==> config.mk <==
export PLATFORM = asap7
export DESIGN_NAME = mem_interface_flat
export DESIGN_NICKNAME = d
export VERILOG_FILES = /design/src/rtl/cpu_pkg.sv /design/src/rtl/mem_interface_if.sv /design/src/rtl/mem_interface_mdr_reg.sv /design/src/rtl/mem_interface.sv /design/src/flat_wrapper.sv
export SDC_FILE = /design/constraint.sdc
export NUM_CORES = 1
export LEC_CHECK = 0
export BUFFER_PORTS_ARGS = -buffer_cell BUFx2_ASAP7_75t_R
export CORE_MARGIN = 0.5
export CORE_UTILIZATION = 45
export CORNER = TC
export CTS_CLUSTER_DIAMETER = 40
export DETAILED_ROUTE_END_ITERATION = 12
export MAX_ROUTING_LAYER = M5
export PLACE_DENSITY = 0.76
export SETUP_SLACK_MARGIN = 15.0
export SLEW_MARGIN = 25
export SYNTH_ARGS = -nofsm -noshare
export SYNTH_HDL_FRONTEND = slang
export SYNTH_HIERARCHICAL = 1
export SYNTH_MINIMUM_KEEP_SIZE = 0
export SYNTH_SLANG_ARGS = --single-unit
==> constraint.sdc <==
# times in ps, capacitances in fF
create_clock -name clk -period 290 [get_ports clk]
set_input_delay 29 -clock clk [delete_from_list [all_inputs] [get_ports clk]]
set_output_delay 29 -clock clk [all_outputs]
set_load 5 [all_outputs]
==> src/rtl/cpu_pkg.sv <==
// Shared CPU types and default widths for the memory-side stage.
// The state enum is shared so datapath debug views decode the same encoding.
package cpu_pkg;

  localparam int DEF_ADDR_W = 9;
  localparam int DEF_DATA_W = 32;

  typedef enum logic [2:0] {
    IDLE,
    RD_ISSUE,
    RD_WAIT,
    WR_ISSUE,
    WR_WAIT,
    DONE
  } mem_state_t;

  // Width of a down-counter that must hold the larger of the two latencies.
  function automatic int lat_cnt_w(input int rd_lat, input int wr_lat);
    int m;
    m = (rd_lat > wr_lat) ? rd_lat : wr_lat;
    return (m < 2) ? 1 : $clog2(m + 1);
  endfunction

endpackage

==> src/rtl/mem_interface_if.sv <==
// Bus between the memory-side stage (master) and the synchronous RAM (slave).
interface mem_interface_if #(
  parameter int ADDR_W = 9,
  parameter int DATA_W = 32
) ();

  logic [ADDR_W-1:0] mem_addr;
  logic [DATA_W-1:0] mem_wdata;
  logic [DATA_W-1:0] mem_rdata;
  logic              mem_rd;
  logic              mem_wr;

  modport master (
    output mem_addr,
    output mem_wdata,
    output mem_rd,
    output mem_wr,
    input  mem_rdata
  );

  modport slave (
    input  mem_addr,
    input  mem_wdata,
    input  mem_rd,
    input  mem_wr,
    output mem_rdata
  );

endinterface

==> src/rtl/mem_interface_mdr_reg.sv <==
// Memory data register: loads either RAM read data or the datapath bus.
// Memory capture wins; the controller never asserts both loads together.
module mdr_reg
  import cpu_pkg::*;
#(
  parameter int DATA_W = DEF_DATA_W
) (
  input  logic              clk,
  input  logic              reset,
  input  logic              bus_ld_i,
  input  logic              mem_ld_i,
  input  logic [DATA_W-1:0] bus_i,
  input  logic [DATA_W-1:0] rdata_i,
  output logic [DATA_W-1:0] mdr_o
);

  logic [DATA_W-1:0] mdr_q;
  logic [DATA_W-1:0] mdr_d;

  always_comb begin
    mdr_d = mdr_q;
    if (mem_ld_i) begin
      mdr_d = rdata_i;
    end else if (bus_ld_i) begin
      mdr_d = bus_i;
    end
  end

  always_ff @(posedge clk or negedge reset) begin
    if (!reset) begin
      mdr_q <= '0;
    end else begin
      mdr_q <= mdr_d;
    end
  end

  assign mdr_o = mdr_q;

endmodule

==> src/rtl/mem_interface.sv <==
// Memory-side stage: MAR/MDR plus a one-shot, latency-aware access FSM that
// turns level read/write requests from the control unit into single RAM strobes.
module mem_interface
  import cpu_pkg::*;
#(
  parameter int ADDR_W = DEF_ADDR_W,
  parameter int DATA_W = DEF_DATA_W,
  parameter int RD_LAT = 1,
  parameter int WR_LAT = 1
) (
  input  logic              clk,
  input  logic              reset,
  input  logic [DATA_W-1:0] bus_in,
  input  logic              MARin,
  input  logic              MDRin,
  input  logic              read,
  input  logic              wren,
  output logic [DATA_W-1:0] mdr_out,
  output logic              busy,
  output logic              done,
  output logic              err,
  mem_interface_if.master   mem
);

  localparam int               CNT_W   = lat_cnt_w(RD_LAT, WR_LAT);
  localparam logic [CNT_W-1:0] RD_LOAD = CNT_W'(RD_LAT);
  localparam logic [CNT_W-1:0] WR_LOAD = CNT_W'(WR_LAT);
  localparam logic [CNT_W-1:0] CNT_ONE = CNT_W'(1);

  mem_state_t        state_q, state_d;
  logic [CNT_W-1:0]  cnt_q, cnt_d;
  logic [ADDR_W-1:0] mar_q, mar_d;
  logic              read_q, wren_q;
  logic              err_q, err_d;

  logic              rd_rise, wr_rise;
  logic              idle;
  logic              mdr_bus_ld, mdr_mem_ld;
  logic              proto_viol;
  logic [DATA_W-1:0] mdr;

  // A held level only starts one access: compare against last cycle's level.
  assign rd_rise    = read & ~read_q;
  assign wr_rise    = wren & ~wren_q;
  assign idle       = (state_q == IDLE);
  assign mdr_bus_ld = MDRin & ~read & idle;

  // Any bus-side request or register load while an access is in flight.
  assign proto_viol = ~idle & (rd_rise | wr_rise | MARin | (MDRin & ~read));

  always_comb begin
    state_d    = state_q;
    cnt_d      = cnt_q;
    mdr_mem_ld = 1'b0;
    mar_d      = (MARin && idle) ? bus_in[ADDR_W-1:0] : mar_q;
    err_d      = err_q | proto_viol | (idle & rd_rise & wr_rise);

    case (state_q)
      IDLE: begin
        if (wr_rise) begin
          state_d = WR_ISSUE;
        end else if (rd_rise) begin
          state_d = RD_ISSUE;
        end
      end
      RD_ISSUE: begin
        cnt_d   = RD_LOAD;
        state_d = RD_WAIT;
      end
      RD_WAIT: begin
        cnt_d = cnt_q - CNT_ONE;
        if (cnt_q == CNT_ONE) begin
          mdr_mem_ld = 1'b1;
          state_d    = DONE;
        end
      end
      WR_ISSUE: begin
        cnt_d   = WR_LOAD;
        state_d = WR_WAIT;
      end
      WR_WAIT: begin
        cnt_d = cnt_q - CNT_ONE;
        if (cnt_q == CNT_ONE) begin
          state_d = DONE;
        end
      end
      DONE: begin
        state_d = IDLE;
      end
      default: begin
        state_d = IDLE;
      end
    endcase
  end

  always_ff @(posedge clk or negedge reset) begin
    if (!reset) begin
      state_q <= IDLE;
      cnt_q   <= '0;
      mar_q   <= '0;
      read_q  <= 1'b0;
      wren_q  <= 1'b0;
      err_q   <= 1'b0;
    end else begin
      state_q <= state_d;
      cnt_q   <= cnt_d;
      mar_q   <= mar_d;
      read_q  <= read;
      wren_q  <= wren;
      err_q   <= err_d;
    end
  end

  mdr_reg #(
    .DATA_W (DATA_W)
  ) u_mdr (
    .clk      (clk),
    .reset    (reset),
    .bus_ld_i (mdr_bus_ld),
    .mem_ld_i (mdr_mem_ld),
    .bus_i    (bus_in),
    .rdata_i  (mem.mem_rdata),
    .mdr_o    (mdr)
  );

  // Strobes and status decode straight from the state register: glitch-free.
  assign mem.mem_rd    = (state_q == RD_ISSUE);
  assign mem.mem_wr    = (state_q == WR_ISSUE);
  assign mem.mem_addr  = mar_q;
  assign mem.mem_wdata = mdr;
  assign mdr_out       = mdr;
  assign busy          = ~idle;
  assign done          = (state_q == DONE);
  assign err           = err_q;

endmodule

==> src/flat_wrapper.sv <==
// flat-port wrapper written by rule: the top's interface ports become plain ports
module mem_interface_flat import cpu_pkg::*;
#(
  parameter int ADDR_W = DEF_ADDR_W,
  parameter int DATA_W = DEF_DATA_W,
  parameter int RD_LAT = 1,
  parameter int WR_LAT = 1
)
  (clk, reset, bus_in, MARin, MDRin, read, wren, mdr_out, busy, done, err, mem_mem_addr, mem_mem_wdata, mem_mem_rd, mem_mem_wr, mem_mem_rdata);
  mem_interface_if #(.ADDR_W(ADDR_W), .DATA_W(DATA_W)) mem_i ();
  input  logic clk;
  input  logic reset;
  input  logic [DATA_W-1:0] bus_in;
  input  logic MARin;
  input  logic MDRin;
  input  logic read;
  input  logic wren;
  output logic [DATA_W-1:0] mdr_out;
  output logic busy;
  output logic done;
  output logic err;
  output wire logic [$bits(mem_i.mem_addr)-1:0] mem_mem_addr;
  output wire logic [$bits(mem_i.mem_wdata)-1:0] mem_mem_wdata;
  output wire logic [$bits(mem_i.mem_rd)-1:0] mem_mem_rd;
  output wire logic [$bits(mem_i.mem_wr)-1:0] mem_mem_wr;
  input wire logic [$bits(mem_i.mem_rdata)-1:0] mem_mem_rdata;
  assign mem_mem_addr = mem_i.mem_addr;
  assign mem_mem_wdata = mem_i.mem_wdata;
  assign mem_mem_rd = mem_i.mem_rd;
  assign mem_mem_wr = mem_i.mem_wr;
  assign mem_i.mem_rdata = mem_mem_rdata;
  mem_interface #(.ADDR_W(ADDR_W), .DATA_W(DATA_W), .RD_LAT(RD_LAT), .WR_LAT(WR_LAT)) u_core (.clk(clk), .reset(reset), .bus_in(bus_in), .MARin(MARin), .MDRin(MDRin), .read(read), .wren(wren), .mdr_out(mdr_out), .busy(busy), .done(done), .err(err), .mem(mem_i));
endmodule
==> asap7_excerpts/config.mk <==
# Some lines of asap7/config.mk
# The design's config.mk overrides what is set with ?=.
export DONT_USE_CELLS          = *x1p*_ASAP7* *xp*_ASAP7*
export DONT_USE_CELLS          += SDF* ICG*
export PLACE_DENSITY ?= 0.60
export MIN_ROUTING_LAYER       ?= M2
export MIN_CLK_ROUTING_LAYER   ?= M4
export MAX_ROUTING_LAYER       ?= M7
==> asap7_excerpts/tech.lef <==
# Some lines of asap7/lef/asap7_tech_1x_201209.lef
LAYER M2
  TYPE ROUTING ;
  DIRECTION HORIZONTAL ;
  WIDTH 0.018 ;
  PITCH 0.045 0.036 ;
END M2
LAYER M3
  TYPE ROUTING ;
  DIRECTION VERTICAL ;
  PITCH 0.036 ;
  WIDTH 0.018 ;
END M3
LAYER M4
  TYPE ROUTING ;
  DIRECTION HORIZONTAL ;
  PITCH 0.048 ;
  WIDTH 0.024 ;
END M4
LAYER M5
  TYPE ROUTING ;
  DIRECTION VERTICAL ;
  PITCH 0.048 ;
  WIDTH 0.024 ;
END M5
LAYER M6
  TYPE ROUTING ;
  DIRECTION HORIZONTAL ;
  PITCH 0.064 ;
  WIDTH 0.032 ;
END M6
LAYER M7
  TYPE ROUTING ;
  DIRECTION VERTICAL ;
  PITCH 0.064 ;
  WIDTH 0.032 ;
  TYPE ROUTING ;
  DIRECTION VERTICAL ;
END M7
# Some lines of asap7/lef/asap7sc7p5t_28_R_1x_220121a.lef
SITE asap7sc7p5t
  CLASS CORE ;
  SIZE 0.054 BY 0.270 ;
END asap7sc7p5t
==> asap7_excerpts/setRC.tcl <==
# Some lines of asap7/setRC.tcl
# Resistance in kohm and capacitance in fF, per um of wire. Final timing uses extracted values instead.
set_layer_rc -layer M2 -resistance 4.62311E-02 -capacitance 1.84542E-01
set_layer_rc -layer M3 -resistance 3.63251E-02 -capacitance 1.53955E-01
set_layer_rc -layer M4 -resistance 2.03083E-02 -capacitance 1.89434E-01
set_layer_rc -layer M5 -resistance 1.93005E-02 -capacitance 1.71593E-01
set_layer_rc -layer M6 -resistance 1.18619E-02 -capacitance 1.76146E-01
set_layer_rc -layer M7 -resistance 1.25311E-02 -capacitance 1.47030E-01
set_wire_rc -signal -resistance 3.23151E-02 -capacitance 1.73323E-01
set_wire_rc -clock -resistance 5.13971E-02 -capacitance 1.44549E-01
==> asap7_excerpts/cells.lib <==
/* Parts of the Liberty data used for synthesis and timing (excerpt, values as in the source). It
   holds, for a selection of cell families, the type with the most instances after synthesis of run
   1. It also covers part of the worst setup path after synthesis of run 1. Some of that path's arcs
   have their delay table, in full. The other tables are samples, cut to their first index points.
   Units and nominal conditions, the same in each file, are given once. Everything else is left out.
   */
/* asap7/lib/NLDM/asap7sc7p5t_INVBUF_RVT_TT_nldm_220122.lib.gz */
library (asap7sc7p5t_INVBUF_RVT_TT_nldm_211120) {
  delay_model : table_lookup;
  capacitive_load_unit (1,ff);
  leakage_power_unit : "1pW";
  time_unit : "1ps";
  voltage_unit : "1V";
  nom_temperature : 25;
  nom_voltage : 0.7;
  operating_conditions (PVT_0P7V_25C) {
    process : 1;
    temperature : 25;
    voltage : 0.7;
  }
  lu_table_template (delay_template_7x7_x1) {
    variable_1 : input_net_transition;
    variable_2 : total_output_net_capacitance;
  }
  cell (BUFx6f_ASAP7_75t_R) {
    area : 0.1458;
    pin (Y) {
      direction : output;
      function : "A";
      timing () {
        related_pin : "A";
        timing_sense : positive_unate;
        timing_type : combinational;
        cell_rise (delay_template_7x7_x1) {
          index_1 ("5, 10, 20, 40, 80, 160, 320");
          index_2 ("2.88, 5.76, 11.52, 23.04, 46.08, 92.16, 184.32");
          values ( \
            "14.6889, 17.1104, 21.3629, 29.3102, 44.8283, 75.684, 137.297", \
            "16.4199, 18.8364, 23.095, 31.0416, 46.5694, 77.4367, 139.047", \
            "19.7255, 22.1322, 26.3731, 34.3126, 49.7557, 80.5637, 142.182", \
            "24.7103, 27.1907, 31.4782, 39.4574, 54.9336, 85.8037, 147.427", \
            "31.5073, 34.1041, 38.4662, 46.4557, 61.9693, 92.7839, 154.335", \
            "40.4254, 43.3018, 47.886, 55.9021, 71.342, 102.21, 164.215", \
            "51.7087, 55.0676, 60.1395, 68.4044, 83.7605, 114.497, 176.085" \
          );
        }
      }
    }
    pin (A) {
      direction : input;
      capacitance : 1.20287;
      rise_capacitance : 1.20169;
      fall_capacitance : 1.20287;
    }
  }
  cell (INVx1_ASAP7_75t_R) {
    area : 0.04374;
    leakage_power () {
      value : 51.1588;
    }
    pin (Y) {
      direction : output;
      function : "!A";
    }
    pin (A) {
      direction : input;
      capacitance : 0.619928;
      rise_capacitance : 0.619928;
      fall_capacitance : 0.619647;
    }
  }
}
/* asap7/lib/NLDM/asap7sc7p5t_OA_RVT_TT_nldm_211120.lib.gz */
library (asap7sc7p5t_OA_RVT_TT_nldm_211120) {
  power_lut_template (power_template_7x7_x1) {
    variable_1 : input_transition_time;
    variable_2 : total_output_net_capacitance;
  }
  cell (OA21x2_ASAP7_75t_R) {
    area : 0.10206;
    leakage_power () {
      value : 177.822;
    }
    pin (Y) {
      direction : output;
      function : "(A1 * B) + (A2 * B)";
      internal_power () {
        related_pin : "B";
        when : "(!A1 * A2)";
        rise_power (power_template_7x7_x1) {
          index_1 ("5, 10");
          index_2 ("1.44, 2.88");
          values ( \
            "0.171632, 0.179926", \
            "0.167973, 0.176017" \
          );
        }
      }
    }
    pin (A1) {
      direction : input;
      capacitance : 0.554684;
      rise_capacitance : 0.547145;
      fall_capacitance : 0.554684;
    }
    pin (A2) {
      direction : input;
      capacitance : 0.584891;
      rise_capacitance : 0.583924;
      fall_capacitance : 0.584891;
    }
    pin (B) {
      direction : input;
      capacitance : 0.572654;
      rise_capacitance : 0.572654;
      fall_capacitance : 0.565111;
    }
  }
}
/* asap7/lib/NLDM/asap7sc7p5t_SEQ_RVT_TT_nldm_220123.lib */
library (asap7sc7p5t_SEQ_RVT_TT_nldm_220123) {
  lu_table_template (delay_template_7x7) {
    variable_1 : input_net_transition;
    variable_2 : total_output_net_capacitance;
  }
  power_lut_template (passive_power_template_7x1) {
    variable_1 : input_transition_time;
  }
  cell (DFFASRHQNx1_ASAP7_75t_R) {
    area : 0.37908;
    leakage_power () {
      value : 288.555;
    }
    pin (QN) {
      direction : output;
      function : "IQN";
      timing () {
        related_pin : "CLK";
        timing_sense : non_unate;
        timing_type : rising_edge;
        cell_rise (delay_template_7x7) {
          index_1 ("5, 10, 20, 40, 80, 160, 320");
          index_2 ("0.72, 1.44, 2.88, 5.76, 11.52, 23.04, 46.08");
          values ( \
            "51.286, 56.4726, 65.0016, 79.1087, 103.387, 149.391, 240.437", \
            "53.0107, 58.1956, 66.7304, 80.8384, 105.117, 151.12, 242.151", \
            "56.3661, 61.5683, 70.0939, 84.197, 108.496, 154.343, 245.679", \
            "61.9452, 67.1315, 75.668, 89.7751, 114.05, 160.054, 251.087", \
            "69.8395, 75.034, 83.5705, 97.6775, 121.97, 167.944, 259.157", \
            "80.5917, 85.7686, 94.3048, 108.414, 132.658, 178.637, 269.669", \
            "94.6007, 99.7828, 108.309, 122.414, 146.703, 192.672, 283.54" \
          );
        }
      }
    }
    pin (CLK) {
      direction : input;
      capacitance : 0.462899;
      rise_capacitance : 0.462899;
      fall_capacitance : 0.461096;
      internal_power () {
        when : "(!D * !RESETN * !SETN * !QN)";
        rise_power (passive_power_template_7x1) {
          index_1 ("5, 10");
          values ( \
            "0.267014, 0.264108" \
          );
        }
      }
    }
    pin (D) {
      direction : input;
      capacitance : 0.561679;
      rise_capacitance : 0.561679;
      fall_capacitance : 0.558755;
    }
    pin (RESETN) {
      direction : input;
      capacitance : 0.73979;
      rise_capacitance : 0.73979;
      fall_capacitance : 0.737324;
    }
    pin (SETN) {
      direction : input;
      capacitance : 1.07945;
      rise_capacitance : 1.07724;
      fall_capacitance : 1.07945;
    }
    ff (IQN,IQNN) {
      clear : "!SETN";
      clocked_on : "CLK";
      next_state : "!D";
      preset : "!RESETN";
    }
  }
}
/* asap7/lib/NLDM/asap7sc7p5t_SIMPLE_RVT_TT_nldm_211120.lib.gz */
library (asap7sc7p5t_SIMPLE_RVT_TT_nldm_211120) {
  lu_table_template (delay_template_7x7_x1) {
    variable_1 : input_net_transition;
    variable_2 : total_output_net_capacitance;
  }
  cell (NOR2x1_ASAP7_75t_R) {
    area : 0.08748;
    leakage_power () {
      value : 82.0628;
    }
    pin (Y) {
      direction : output;
      function : "(!A * !B)";
    }
    pin (A) {
      direction : input;
      capacitance : 1.00136;
      rise_capacitance : 0.963743;
      fall_capacitance : 1.00136;
    }
    pin (B) {
      direction : input;
      capacitance : 1.01718;
      rise_capacitance : 1.01718;
      fall_capacitance : 1.01471;
    }
  }
  cell (OR3x1_ASAP7_75t_R) {
    area : 0.08748;
    pin (Y) {
      direction : output;
      function : "(A) + (B) + (C)";
      timing () {
        related_pin : "C";
        timing_sense : positive_unate;
        timing_type : combinational;
        cell_rise (delay_template_7x7_x1) {
          index_1 ("5, 10, 20, 40, 80, 160, 320");
          index_2 ("0.72, 1.44, 2.88, 5.76, 11.52, 23.04, 46.08");
          values ( \
            "14.2553, 17.3658, 23.2396, 34.7111, 57.4736, 102.87, 193.593", \
            "16.0139, 19.159, 25.0419, 36.5235, 59.279, 104.677, 195.392", \
            "19.1532, 22.2542, 28.1275, 39.6234, 62.4006, 107.812, 198.546", \
            "23.645, 26.787, 32.7036, 44.2243, 67.0239, 112.446, 203.179", \
            "29.68, 32.863, 38.6719, 50.3791, 73.158, 118.585, 209.32", \
            "37.4762, 40.8174, 46.7366, 58.2082, 81.0515, 126.735, 217.438", \
            "46.9761, 50.6463, 56.7742, 68.2082, 91.0297, 136.649, 227.424" \
          );
        }
      }
    }
    pin (A) {
      direction : input;
      capacitance : 0.591509;
      rise_capacitance : 0.591509;
      fall_capacitance : 0.589412;
    }
    pin (B) {
      direction : input;
      capacitance : 0.553062;
      rise_capacitance : 0.541743;
      fall_capacitance : 0.553062;
    }
    pin (C) {
      direction : input;
      capacitance : 0.553348;
      rise_capacitance : 0.540973;
      fall_capacitance : 0.553348;
    }
  }
}
### The excerpt's cells in the synthesized netlist of run 1

Instances and area
* INVx1: count 51, area of all instances 2.231 µm²
* DFFASRHQNx1: count 48, area of all instances 18.196 µm²
* NOR2x1: count 39, area of all instances 3.412 µm²
* OA21x2: count 35, area of all instances 3.572 µm²
* OR3x1: count 33, area of all instances 2.887 µm²
* BUFx6f: count 8, area of all instances 1.166 µm²
* types not in the excerpt (17): count 109, area of all instances 11.474 µm²
* all cells: count 323, area of all instances 42.938 µm²

### Worst setup path after synthesis of run 1, arc by arc

Ideal clock, no wire load.

* kind: reg2reg
* launch clock arrival: 0.0 ps

Arc by arc
* DFFASRHQNx1: timing arc CLK->QN, transitions rise->rise, input transition 0.0 ps, fanout 1, load 1.20 fF, cell delay 53.0 ps, arrival at the output 53.0 ps
* BUFx6f: timing arc A->Y, transitions rise->rise, input transition 23.9 ps, fanout 8, load 5.46 fF, cell delay 22.9 ps, arrival at the output 75.9 ps
* AND3x1: timing arc B->Y, transitions rise->rise, input transition 12.7 ps, fanout 3, load 1.73 fF, cell delay 29.7 ps, arrival at the output 105.6 ps
* AND3x1: timing arc C->Y, transitions rise->rise, input transition 21.3 ps, fanout 1, load 2.34 fF, cell delay 34.0 ps, arrival at the output 139.6 ps
* BUFx12f: timing arc A->Y, transitions rise->rise, input transition 26.4 ps, fanout 10, load 12.65 fF, cell delay 24.8 ps, arrival at the output 164.4 ps
* BUFx12f: timing arc A->Y, transitions rise->rise, input transition 15.3 ps, fanout 10, load 9.92 fF, cell delay 20.5 ps, arrival at the output 185.0 ps
* AND2x4: timing arc B->Y, transitions rise->rise, input transition 12.8 ps, fanout 1, load 0.54 fF, cell delay 18.2 ps, arrival at the output 203.1 ps
* OR3x1: timing arc C->Y, transitions rise->rise, input transition 6.7 ps, fanout 1, load 0.57 fF, cell delay 14.2 ps, arrival at the output 217.3 ps
* OA21x2: timing arc B->Y, transitions rise->rise, input transition 8.7 ps, fanout 1, load 0.56 fF, cell delay 20.4 ps, arrival at the output 237.7 ps

* arrival time: 237.7 ps
* data required time: 271.2 ps
* slack: 33.5 ps

==> results of run 1 <==
## routing by layer
layer,wire [um],track usage [%],vias to the layer above
M3,458,19.66,256
M6,0,-,0
M7,0,-,-
M4,112,3.017,63
M5,33,2.752,0
M2,345,22.86,1822
M1,-,-,1356
## worst min-delay path, stage by stage
cell and delay, ps:
BUFx2_ASAP7_75t_R 15, BUFx2_ASAP7_75t_R 17, OA21x2_ASAP7_75t_R 22
## worst min path at each step
stage                                  endpoint  slack, ps  cells after the start
final                     u_core/u_mdr/mdr_o[1]          4                      3
after global routing      u_core/u_mdr/mdr_o[1]        0.2                      3
after CTS                 u_core/u_mdr/mdr_o[3]          1                      3
after detailed placement          u_core/read_q         38                      1
after global placement            u_core/read_q         38                      1
after floorplan                    u_core/cnt_q          8                      0
## per-stage QoR
step | total power (uW) | area (um2) | hold WS, ps | util [%]
finish | 1523 | 58.67 | 3.695 | 62.10
global route | 1572 | 58.67 | 0.1798 | 62.10
CTS | 1517 | 57.52 | 1.495 | 60.88
detailed placement | 1413 | 53.55 | 38.36 | 56.68
global placement | 1402 | 53.55 | 38.28 | 56.68
floorplan | 1273 | 44.95 | 7.837 | -
## cell type report
cell class / count / area [um2] / share of cell area (%)
clock buffers: 8 / 0.6853 / 1.168
inverters: 51 / 2.231 / 3.802
multi-input cells: 172 / 17.22 / 29.35
flip-flops and latches: 48 / 18.20 / 31.01
well taps: 72 / 2.100 / 3.579
tie cells: 48 / 2.100 / 3.579
repair buffers: 217 / 16.14 / 27.51
## cells in the final DEF (no fill, tap or decap), types with 4 or more instances in the layout
master and instances:
AND2x2_ASAP7_75t_R 17, BUFx2_ASAP7_75t_R 214, BUFx3_ASAP7_75t_R 8, NOR2x1_ASAP7_75t_R 39, INVx1_ASAP7_75t_R 51, AND2x4_ASAP7_75t_R 20, AO21x2_ASAP7_75t_R 7, AO21x1_ASAP7_75t_R 4
DFFASRHQNx1_ASAP7_75t_R 48, AND3x1_ASAP7_75t_R 5, OA21x2_ASAP7_75t_R 35, TIEHIx1_ASAP7_75t_R 48, OR3x1_ASAP7_75t_R 33
## logic make-up (layout without fill, tap and decap cells)
group	Yosys count	in the layout
flip-flops	48	48
other	2	48
buffers and inverters	101	276
AND/OR/NAND/NOR	120	120
AO/OA/AOI/OAI	51	51
XOR/XNOR	1	1
## sequential cells by signal, summed over array words and instances, names as in the netlist
signal / flops
u_core/mem.mem_addr: 9
u_core/state_q: 3
u_core/read_q: 1
u_core/cnt_q: 1
u_core/u_mdr/mdr_o: 32
u_core/wren_q: 1
u_core/err: 1
## power breakdown
part | internal (uW) | switching (uW)
Combinational | 444 | 575
Clock | 35.9 | 60.7
Sequential | 338 | 69.3
## what timing repair did
action | 4_1_cts | 5_1_grt
endpoints found under the setup margin | 0 | 7
resized for setup | 0 | 2
setup buffers | 0 | 0
endpoints found under the hold margin | 43 | 15
hold buffers | 45 | 15
==> results.md, run 1 <==
- Clock latency on the worst-skew pair, taken at its later pin, is 56 ps.
- The number of global-route vias before repair is 3330.
- The largest vdd supply drop is 7.957 mV.
- Detailed placement ended at an HPWL of 651.2 um.
- By instance count, the leading cell after synthesis is INVx1_ASAP7_75t_R.
- The synthesized netlist devotes 0.3735% of its cell area to XOR and XNOR gates.
- Measured along the x axis, the die boundary spans 10.77 um.
- The combinational family with the most area after synthesis is simple AND/OR/NAND/NOR gates.
- Entering global routing, the biggest net connects 49 pins.
- The leading area contributor after synthesis is DFFASRHQNx1_ASAP7_75t_R.
- Input and output buffers added on the ports amount to 147.
- The worst register-to-register path has a depth of 6.
- Dividing total power by cell area gives a power density of 25960 nW/um2.
- The wire length of the first global-routing pass is 1456 um.
- The area growth from synthesis to layout is 36.64%.
- The path category of the worst min-delay check is primary input to flip-flop.
- In this run the number of cells on the critical path is 6.
- The total clock sinks is 48.
- Row generation in the floorplan step produced 36 rows.
- The maximum fanout encountered on the critical timing path is 32.
- The floorplan step defined a die boundary enclosing 116.0 um2.
- The final count of pins violating max slew was 0.
- The number of buffer and inverter instances along the worst setup path is 1.
- The first-pass iteration count of the detailed router is 3.
- After detailed routing, the number of remaining DRC violations is 0.
- Counting stages on the worst path, the most repeated cell is AND3x1_ASAP7_75t_R.
- The end of the critical path is u_core/u_mdr/mdr_o[26].
- A synthesized cell averages 0.1329 um2.
- Summed over its instances, the top area cell type makes up 42.38% of the synthesized netlist area.
- The routed wire length per instance is 1.542 um.
- Of the cells placed in the final design, the portion with a size suffix greater than 1 is 56.25%.
- Prior to clock tree synthesis, the placed netlist has a worst setup slack of 32.48 ps.
- The final layout contains routed wiring with a total length of 950 um.
- The synthesized design contains 48 register bits.
- The signal arrival time at the worst endpoint is 311 ps.
- The beginning of the critical path is u_core/state_q[1].
- The final hold violation count is 0.
- The endpoint identified for the worst register-to-register timing path is u_core/u_mdr/mdr_o[26].
- In this design, the stage delay of the slowest critical-path cell is 69 ps.
- The clock root buffer is BUFx2_ASAP7_75t_R.
- The final route contains 3497 vias.
- The H-tree was split into 2 levels.
- The die is 10.77 um tall.
- By startpoint and endpoint, the worst setup path is classified as flip-flop to flip-flop.
- The total setup violations reported at the end of the flow is 0.
- The synthesized netlist devotes 12.46% of its cell area to compound gates.
- Walking the worst path, the cells encountered are AND3x1 > AND3x1 > BUFx10 > AND2x4 > OR3x1 > OA21x2.
- The worst path uses 93.23% of the clock period.
- The kind of end point of the critical path is a flip-flop.
- The area of the core is 94.48 um2.
- The initial DRC count is 83.
- The number of synthesis warnings is 34.
- Across every metal layer, demand over resource in global routing totals 12.81%.
- The number of inserted filler cells in the final layout is 507.
- Among all flip-flop cells after synthesis, the most frequent one is DFFASRHQNx1_ASAP7_75t_R.
- Across all setup checks in the final design, the least slack found is 19.63 ps.
- Setup repair after global routing left no endpoint under its margin.
- The number of buffers added by the clock tree synthesis step is 5.
- On the final layout, the worst clock skew is 5.636 ps.
- The startpoint identified for the worst register-to-register timing path is u_core/state_q[1].
- After synthesis, the cell types taking the most area are DFFASRHQNx1_ASAP7_75t_R 42%, OA21x2_ASAP7_75t_R 8.3%, NOR2x1_ASAP7_75t_R 7.9%.
- For this run, asynchronously set or reset flops after synthesis account for 100.0%.
- In the final design database the tool counted 613 nets.
- Sorting the synthesized cells by how often they occur yields 51 x INVx1_ASAP7_75t_R, 48 x DFFASRHQNx1_ASAP7_75t_R, 39 x NOR2x1_ASAP7_75t_R, 35 x BUFx2_ASAP7_75t_R, 35 x OA21x2_ASAP7_75t_R.
- The count of cell types in the netlist is 23.
- For this run the aggregate overflow at the end of global routing stands at 0.
- The tightest slew margin relative to the limit is 31.38%.
- The post-CTS clock slew at the launch and capture registers of the worst setup and hold paths is 43 ps.
- On the critical path the largest part of the delay comes from simple AND/OR/NAND/NOR gates.
- The clock tree from TritonCTS is done.
- The maximum achievable frequency is 3699 MHz.
- Once detail routing completed, the nets flagged for antenna violations numbered 0.
- The sequential share of the synthesized area is 42.38%.
- The placer congestion estimate is 0.5797.
- The simple logic cell fraction of the synthesized area is 27.27%.
- In this run the static leakage power is 0.04404 uW.
- The critical path required time is 331 ps.
- The flow ran to the end, and the final reports show no timing, DRC or antenna violations.
- The element type at the critical path start is a flip-flop.
- The number of ports placed on the die boundary is 148.
- For this run, the number of standard cells in the final layout without fillers is 616.
- The starting density of the core is 45.45%.
- Counting tap cells, the placed design contains a total of 548 instances.
- The number of antenna diodes in the final layout is 0.
- Counting I/O delays and the setup requirement, the final critical path takes 270.4 ps.
- The mapped netlist covers 42.94 um2.
- The synthesized instance count is 323.
- The slowest cell on the critical path is DFFASRHQNx1_ASAP7_75t_R.
- In this run the most critical hold path is launched from mem_mem_rdata[1].
- The clock tree buffer depth is 2.
- At the pin with the least slew margin, the transition time is 219.6 ps.
- The reg-to-reg setup timing slack is 20 ps.
- Adding up every negative setup slack in the final design gives 0 ps.
- The post-detailed-route via-to-cell ratio is 5.677.
- The adder and majority cell fraction of the synthesized area is 0%.
- Max-cap violations in this run came to 0.
Note: power is estimated with default switching activity, not from simulation.
==> run 2: changes to the inputs <==
--- a/config.mk
+++ b/config.mk
@@ -6,6 +6,7 @@
 export NUM_CORES = 1
 export LEC_CHECK = 0
 export BUFFER_PORTS_ARGS = -buffer_cell BUFx2_ASAP7_75t_R
+export CORE_ASPECT_RATIO = 2
 export CORE_MARGIN = 0.5
 export CORE_UTILIZATION = 45
 export CORNER = TC
==> results.md, run 2 (synthesis results as in run 1) <==
- STA classifies the critical path endpoint as a flip-flop.
- The antenna violation net count after detailed routing came to 0 (unchanged).
- The die boundary height is 14.81 um (+38%).
- The maximum achievable frequency is 3727 MHz (+0.77%).
- Setup repair after global routing left no endpoint under its margin.
- The post-CTS clock slew at the launch and capture registers of the worst setup and hold paths is 28 ps (-15 ps).
- The sum of overflow across all layers after global routing is 0 (unchanged).
- The number of inserted filler cells in the final layout came to 510 (+0.59%).
- The library cell used most frequently in the layout, excluding fill and tap cells, is BUFx2_ASAP7_75t_R.
- The global-route usage over all layers is 12.11% (-0.70 points).
- The path class of the tightest hold or removal check is primary input to asynchronous set/reset pin.
- The DRC violation count after routing is 0 (unchanged).
- The number of global-route vias before repair came to 3234 (-2.9%).
- The tightest slew margin relative to the limit is 28.42% (-3.0 points).
- The count of maximum capacitance violations is 0 (unchanged).
- The final routed wirelength across all metal layers is 845 um (-11%).
- The maximum number of pins on one net before global-route repair is 49 (unchanged).
- The actual transition at the worst max-transition pin was 229.0 ps (+9.477 ps).
- The worst setup slack after placement is 28.74 ps (-3.744 ps).
- The maximum fanout encountered on the critical timing path is 31 (-3.1%).
- The routed wire length per instance is 1.343 um (-13%).
- In the layout the commonest cells are 190 x BUFx2_ASAP7_75t_R, 51 x INVx1_ASAP7_75t_R, 48 x DFFASRHQNx1_ASAP7_75t_R, 48 x TIEHIx1_ASAP7_75t_R, 39 x NOR2x1_ASAP7_75t_R.
- The number of buffers added by the clock tree synthesis step came to 5 (unchanged).
- The total number of vias was 3246 (-7.2%).
- The clock root buffer is BUFx4_ASAP7_75t_R.
- From synthesis to final layout, the design area changed by 36.37%.
- The area taken by multi-input logic gates is 17.22 um2 (unchanged).
- The final hold violation count is 0 (unchanged).
- The worst clock skew is 3.759 ps (-1.876 ps).
- The static leakage power is 0.04341 uW (-1.4%).
- The total number of H-tree levels is 2 (unchanged).
- The total clock sinks is 48 (unchanged).
- The worst path setup slack after routing is 21.70 ps (+2.069 ps).
- The end of the worst register-to-register path is u_core/u_mdr/mdr_o[19].
- The length in cells of the worst reg-to-reg path came to 6 (unchanged).
- The clock period minus final worst setup slack is 268.3 ps (-2.069 ps).
- The reg-to-reg setup timing slack is 22 ps (+2 ps).
- The run finished with clean final reports.
- The startpoint identified for the worst register-to-register timing path is u_core/state_q[1].
- The end of the critical path is u_core/u_mdr/mdr_o[19].
- The number of diodes added for antenna fixing is 0 (unchanged).
- The cell row count was 51 (+42%).
- The summed area of non-filler cells in the final layout is 58.55 um2 (-0.20%).
- The largest vdd supply drop is 4.816 mV (-39%).
- The number of setup buffers added after CTS is 0 (unchanged).
- The critical path start-end classification is flip-flop to flip-flop.
- The flip-flop count of the largest register after layout is 32 (unchanged).
- The final count of pins violating max slew is 0 (unchanged).
- The insertion delay of the later-clocked pin in the worst-skew pair came to 58 ps (+2 ps).
- The element type at the critical path start is a flip-flop.
- The total setup violations reported at the end of the flow came to 0 (unchanged).
- The critical path required time is 332 ps (about the same).
- The die extent in x is 7.907 um (-27%).
- The power per unit of standard cell area is 26070 nW/um2 (+0.44%).
- The area of the core came to 94.43 um2 (about the same).
- The post-detailed-route via-to-cell ratio is 5.161 (-9.1%).
- The number of port buffers is 147 (unchanged).
- The signal arrival time at the worst endpoint came to 310 ps (about the same).
- TritonCTS built the clock tree.
- The net total in the final layout is 596 (-2.8%).
- The placed wire-length estimate after detailed placement is 623.5 um (-4.3%).
- The share of the cycle needed by the critical path after routing came to 92.52% (-0.71 points).
- The area after detailed placement was 54.49 um2 (+1.7%).
- The starting density of the core is 45.47% (about the same).
- The number of ports placed on the die boundary is 148 (unchanged).
- The placer congestion estimate is 0.5863 (+1.1%).
- The post-route core utilization is 62.00% (-0.095 points).
- The wire length of the first global-routing pass was 1381 um (-5.2%).
- The sequential cell area in the final layout is 18.20 um2 (unchanged).
- The fraction of final layout cells sized beyond drive strength 1 is 54.84% (-1.4 points).
- The first-pass iteration count of the detailed router came to 2 (-1).
- The overall die area is 117.1 um2 (+1.0%).
- The initial DRC count is 38 (-54%).
- The clock tree buffer depth was 2 (unchanged).
- The beginning of the critical path is u_core/state_q[1].
- The total negative slack for setup checks is 0 ps (unchanged).
-- run 2: cell types whose count changed in the layout (fill, tap and decap cells not counted), sizes merged --
cell,change
BUF,-19
INV,+2
-- run 2: worst min-delay path by stage --
stage               from                endpoint  slack (ps)
4_1_cts        bus_in[3]  u_core/mem.mem_addr[3]           1
3_3_place_gp        wren           u_core/wren_q          38
6_report           reset  u_core/mem.mem_addr[7]         0.7
2_1_floorplan      reset            u_core/cnt_q           8
3_5_place_dp        read           u_core/read_q          39
5_1_grt        bus_in[3]  u_core/mem.mem_addr[3]           2
-- run 2: layer usage --
layer	wire length [um]	track usage (%)	share of wire, %
M6	0	-	0
M2	314	20.54	37
M7	0	-	0
M3	398	18.91	47
M5	40	3.359	4.7
M4	92	2.747	11
-- run 2: what timing repair did --
action,in CTS,in global routing
setup endpoints to repair,0,4
hold buffers,43,0
gates resized for setup,0,2
hold endpoints to repair,41,0
-- run 2: report_power, final --
part | total (uW) | switching (uW) | internal (uW)
clock network | 113 | 64.6 | 48.9
registers | 407 | 66.9 | 340
logic | 1010 | 565 | 442
total | 1530 | 696 | 830
-- run 2: stage by stage --
stage          total power [uW]  hold WS (ps)  cells
5_1_grt                    1578         2.064    629
4_1_cts                    1531         1.072    629
2_1_floorplan              1273         7.837    369
6_report                   1527        0.6523    629
3_5_place_dp               1409         38.56    578
3_3_place_gp               1402         38.03    578
-- run 2: final cells by class --
| type | instances | share of cell area, % |
|---|---|---|
| sequential | 48 | 31.08 |
| multi-input combinational | 172 | 29.41 |
| timing repair buffer | 200 | 25.55 |
| tap | 102 | 5.080 |
| inverter | 51 | 3.810 |
| tie | 48 | 3.586 |
| clock buffer | 6 | 1.220 |
| clock inverter | 2 | 0.2739 |
-- run 2: worst max-delay path, cell delays in order (launching register included) --
cell and delay [ps]:
DFFASRHQNx1_ASAP7_75t_R 67, AND3x1_ASAP7_75t_R 34, AND3x1_ASAP7_75t_R 38, BUFx10_ASAP7_75t_R 36, AND2x2_ASAP7_75t_R 29, OR3x1_ASAP7_75t_R 16, OA21x2_ASAP7_75t_R 21
==> run 3: changes to the inputs <==
--- a/config.mk
+++ b/config.mk
@@ -8,12 +8,13 @@
 export BUFFER_PORTS_ARGS = -buffer_cell BUFx2_ASAP7_75t_R
 export CORE_ASPECT_RATIO = 2
 export CORE_MARGIN = 0.5
-export CORE_UTILIZATION = 45
+export CORE_UTILIZATION = 40
 export CORNER = TC
 export CTS_CLUSTER_DIAMETER = 40
+export CTS_CLUSTER_SIZE = 20
 export DETAILED_ROUTE_END_ITERATION = 12
 export MAX_ROUTING_LAYER = M5
-export PLACE_DENSITY = 0.76
+export PLACE_DENSITY = 0.69
 export SETUP_SLACK_MARGIN = 15.0
 export SLEW_MARGIN = 25
 export SYNTH_ARGS = -nofsm -noshare
==> results.md, run 3 (synthesis results as in run 1) <==
- The final hold violation count is 0 (unchanged).
- The die boundary height was 15.65 um (+5.7%).
- The clock root buffer is BUFx4_ASAP7_75t_R.
- The startpoint identified for the worst hold timing path is bus_in[1].
- The min-delay analysis places its worst path in the category primary input to flip-flop.
- The slowest cell on the critical path is DFFASRHQNx1_ASAP7_75t_R.
- The number of inserted filler cells in the final layout came to 594 (+16%).
- The internal power contribution is 831.4 uW (+0.11%).
- The final count of pins violating max slew is 0 (unchanged).
- The destination of the worst hold path is u_core/mem.mem_addr[1].
- The sequential cell area in the final layout is 18.20 um2 (unchanged).
- The total number of H-tree levels is 2 (unchanged).
- The initial DRC count came to 21 (-45%).
- The maximum achievable frequency is 3757 MHz (+0.80%).
- The post-CTS clock slew at the launch and capture registers of the worst setup and hold paths is 26 ps (-2 ps).
- The share of the cycle needed by the critical path after routing is 91.78% (-0.73 points).
- The net total in the final layout is 598 (+0.34%).
- The actual transition at the worst max-transition pin is 129.4 ps (-99.65 ps).
- The combinational share of power is 66.1% (+0.2 points).
- The insertion delay of the later-clocked pin in the worst-skew pair is 57 ps (about the same).
- The count of maximum capacitance violations was 0 (unchanged).
- The global-route usage over all layers came to 10.90% (-1.2 points).
- The length in cells of the worst reg-to-reg path is 6 (unchanged).
- The sum of overflow across all layers after global routing is 0 (unchanged).
- The overall power of the completed layout is 1523 uW (-0.26%).
- The worst setup slack after placement was 30.53 ps (+1.798 ps).
- The number of buffers added by the clock tree synthesis step was 5 (unchanged).
- The power share of the clock group is 7.2% (-0.2 points).
- The largest incremental delay on the critical path is 63 ps (-4 ps).
- The most prevalent standard cell on the critical path is AND3x1_ASAP7_75t_R.
- The clock tree buffer depth is 2 (unchanged).
- The static leakage power is 0.04341 uW (about the same).
- The total number of vias is 3291 (+1.4%).
- The element type at the critical path start is a flip-flop.
- The number of diodes added for antenna fixing is 0 (unchanged).
- The largest delay contributor family on the critical path is simple AND/OR/NAND/NOR gates.
- The largest vdd supply drop is 5.807 mV (+21%).
- The routed wire length per instance was 1.349 um (+0.38%).
- The M2 track utilization from global routing is 19.37% (-1.2 points).
- The critical path required time was 332 ps (about the same).
- The placed wire-length estimate after detailed placement is 633.8 um (+1.7%).
- The signal on the critical path passes through AND3x1 > AND3x1 > BUFx10 > AND2x4 > OR3x1 > OA21x2.
- The tightest slew margin relative to the limit is 59.56% (+31 points).
- The flip-flop count of the largest register after layout is 32 (unchanged).
- The setup path with the least slack is of type flip-flop to flip-flop.
- The worst clock skew is 3.251 ps (-0.5084 ps).
- The antenna violation net count after detailed routing was 0 (unchanged).
- The cell row count is 54 (+5.9%).
- In the layout the commonest cells are 193 x BUFx2_ASAP7_75t_R, 51 x INVx1_ASAP7_75t_R, 48 x DFFASRHQNx1_ASAP7_75t_R, 48 x TIEHIx1_ASAP7_75t_R, 39 x NOR2x1_ASAP7_75t_R.
- The power per unit of standard cell area came to 25870 nW/um2 (-0.75%).
- The M4 demand-to-capacity share in global routing is 2.827% (+0.080 points).
- TritonCTS built the clock tree.
- The total clock sinks is 48 (unchanged).
- The fraction of final layout cells sized beyond drive strength 1 is 55.01% (+0.17 points).
- The number of ports placed on the die boundary is 148 (unchanged).
- The switching power came to 691.2 uW (-0.69%).
- The area taken by multi-input logic gates is 17.22 um2 (unchanged).
- The starting density of the core came to 40.70% (-4.8 points).
- The die extent in x is 8.326 um (+5.3%).
- The signal arrival time at the worst endpoint is 308 ps (-2 ps).
- The post-detailed-route via-to-cell ratio is 5.166 (+0.11%).
- The number of cells upsized or downsized after cts is 0 (unchanged).
- The total negative slack for setup checks is 0 ps (unchanged).
- The number of port buffers is 147 (unchanged).
- The share of total power in sequential cells was 26.7% (about the same).
- The beginning of the worst register-to-register path is u_core/state_q[0].
- The wire length of the first global-routing pass is 1392 um (+0.80%).
- The most used routing layer is M2.
- The switching fraction of total power is 45.40% (-0.20 points).
- The maximum fanout encountered on the critical timing path is 41 (+32%).
- The clock period minus final worst setup slack is 266.2 ps (-2.129 ps).
- The most common cell after layout, fill and taps aside is BUFx2_ASAP7_75t_R.
- The maximum number of pins on one net before global-route repair is 42 (-14%).
- Compared with the post-synthesis result, the final layout area differs by 37.05%.
- The area of the core is 105.5 um2 (+12%).
- The kind of end point of the critical path is a flip-flop.
- Setup repair after global routing left no endpoint under its margin.
- The reg-to-reg setup timing slack was 24 ps (+2 ps).
- The placer congestion estimate is 0.5761 (-1.7%).
- The overall die area is 130.3 um2 (+11%).
- The end of the worst register-to-register path is u_core/u_mdr/mdr_o[28].
- The final routed wirelength across all metal layers came to 859 um (+1.7%).
- The M3 usage was 16.15% (-2.8 points).
- The total setup violations reported at the end of the flow came to 0 (unchanged).
- The run finished with clean final reports.
- The first-pass iteration count of the detailed router is 2 (unchanged).
- The number of buffer and inverter instances along the worst setup path is 1 (unchanged).
- The number of global-route vias before repair is 3178 (-1.7%).
- The worst path setup slack after routing is 23.83 ps (+2.129 ps).
- The hold-critical path depth is 4.
- The DRC violation count after routing is 0 (unchanged).
[run 3: worst max path at each step]
stage | start | endpoint | cells past startpoint
floorplan | u_core/state_q[0] | u_core/u_mdr/mdr_o[21] | 8
global placement | u_core/state_q[2] | u_core/u_mdr/mdr_o[23] | 6
detailed placement | u_core/state_q[0] | u_core/u_mdr/mdr_o[23] | 6
CTS | u_core/state_q[0] | u_core/u_mdr/mdr_o[23] | 6
global route | u_core/state_q[2] | u_core/u_mdr/mdr_o[28] | 6
finish | u_core/state_q[0] | u_core/u_mdr/mdr_o[28] | 6
[run 3: stage by stage]
step | hold WS (ps) | util [%] | instance area (um2) | std cells
after floorplan | 7.837 | - | 44.95 | 369
after global placement | 38.14 | 51.95 | 54.81 | 585
after detailed placement | 38.27 | 51.95 | 54.81 | 585
after CTS | 1.400 | 55.78 | 58.84 | 637
after global routing | 1.109 | 55.78 | 58.84 | 637
final | 2.730 | 55.78 | 58.84 | 637
[run 3: repair_timing]
item / CTS / global route
setup buffers: 0 / 0
hold endpoints to repair: 69 / 0
hold buffers: 44 / 0
[run 3: layer usage]
metal | wire length, um | vias to the layer above
M2 | 339 | 1698
M6 | 0 | 0
M1 | - | 1326
M4 | 97 | 47
M5 | 33 | 0
M3 | 388 | 220
M7 | 0 | -
[run 3: power by group through the flow]
stage	Combinational [uW]	Sequential, uW	Clock [uW]
after floorplan	868	405	0
after global placement	991	414	0
after detailed placement	998	413	0
after CTS	1010	408	111
after global routing	1050	414	117
final	1010	407	109
[run 3: tightest hold or removal path: cells and delay by family]
kind	cells	cell delay, ps
buf+inv	2	25
compound gates	1	15
simple gates	1	8
[run 3: cell type report]
| cell class | count | share of cell area [%] |
|---|---|---|
| tap | 108 | 5.352 |
| inverter | 51 | 3.791 |
| clock buffer | 8 | 1.412 |
| sequential | 48 | 30.92 |
| multi-input combinational | 172 | 29.26 |
| timing repair buffer | 202 | 25.69 |
| tie | 48 | 3.568 |
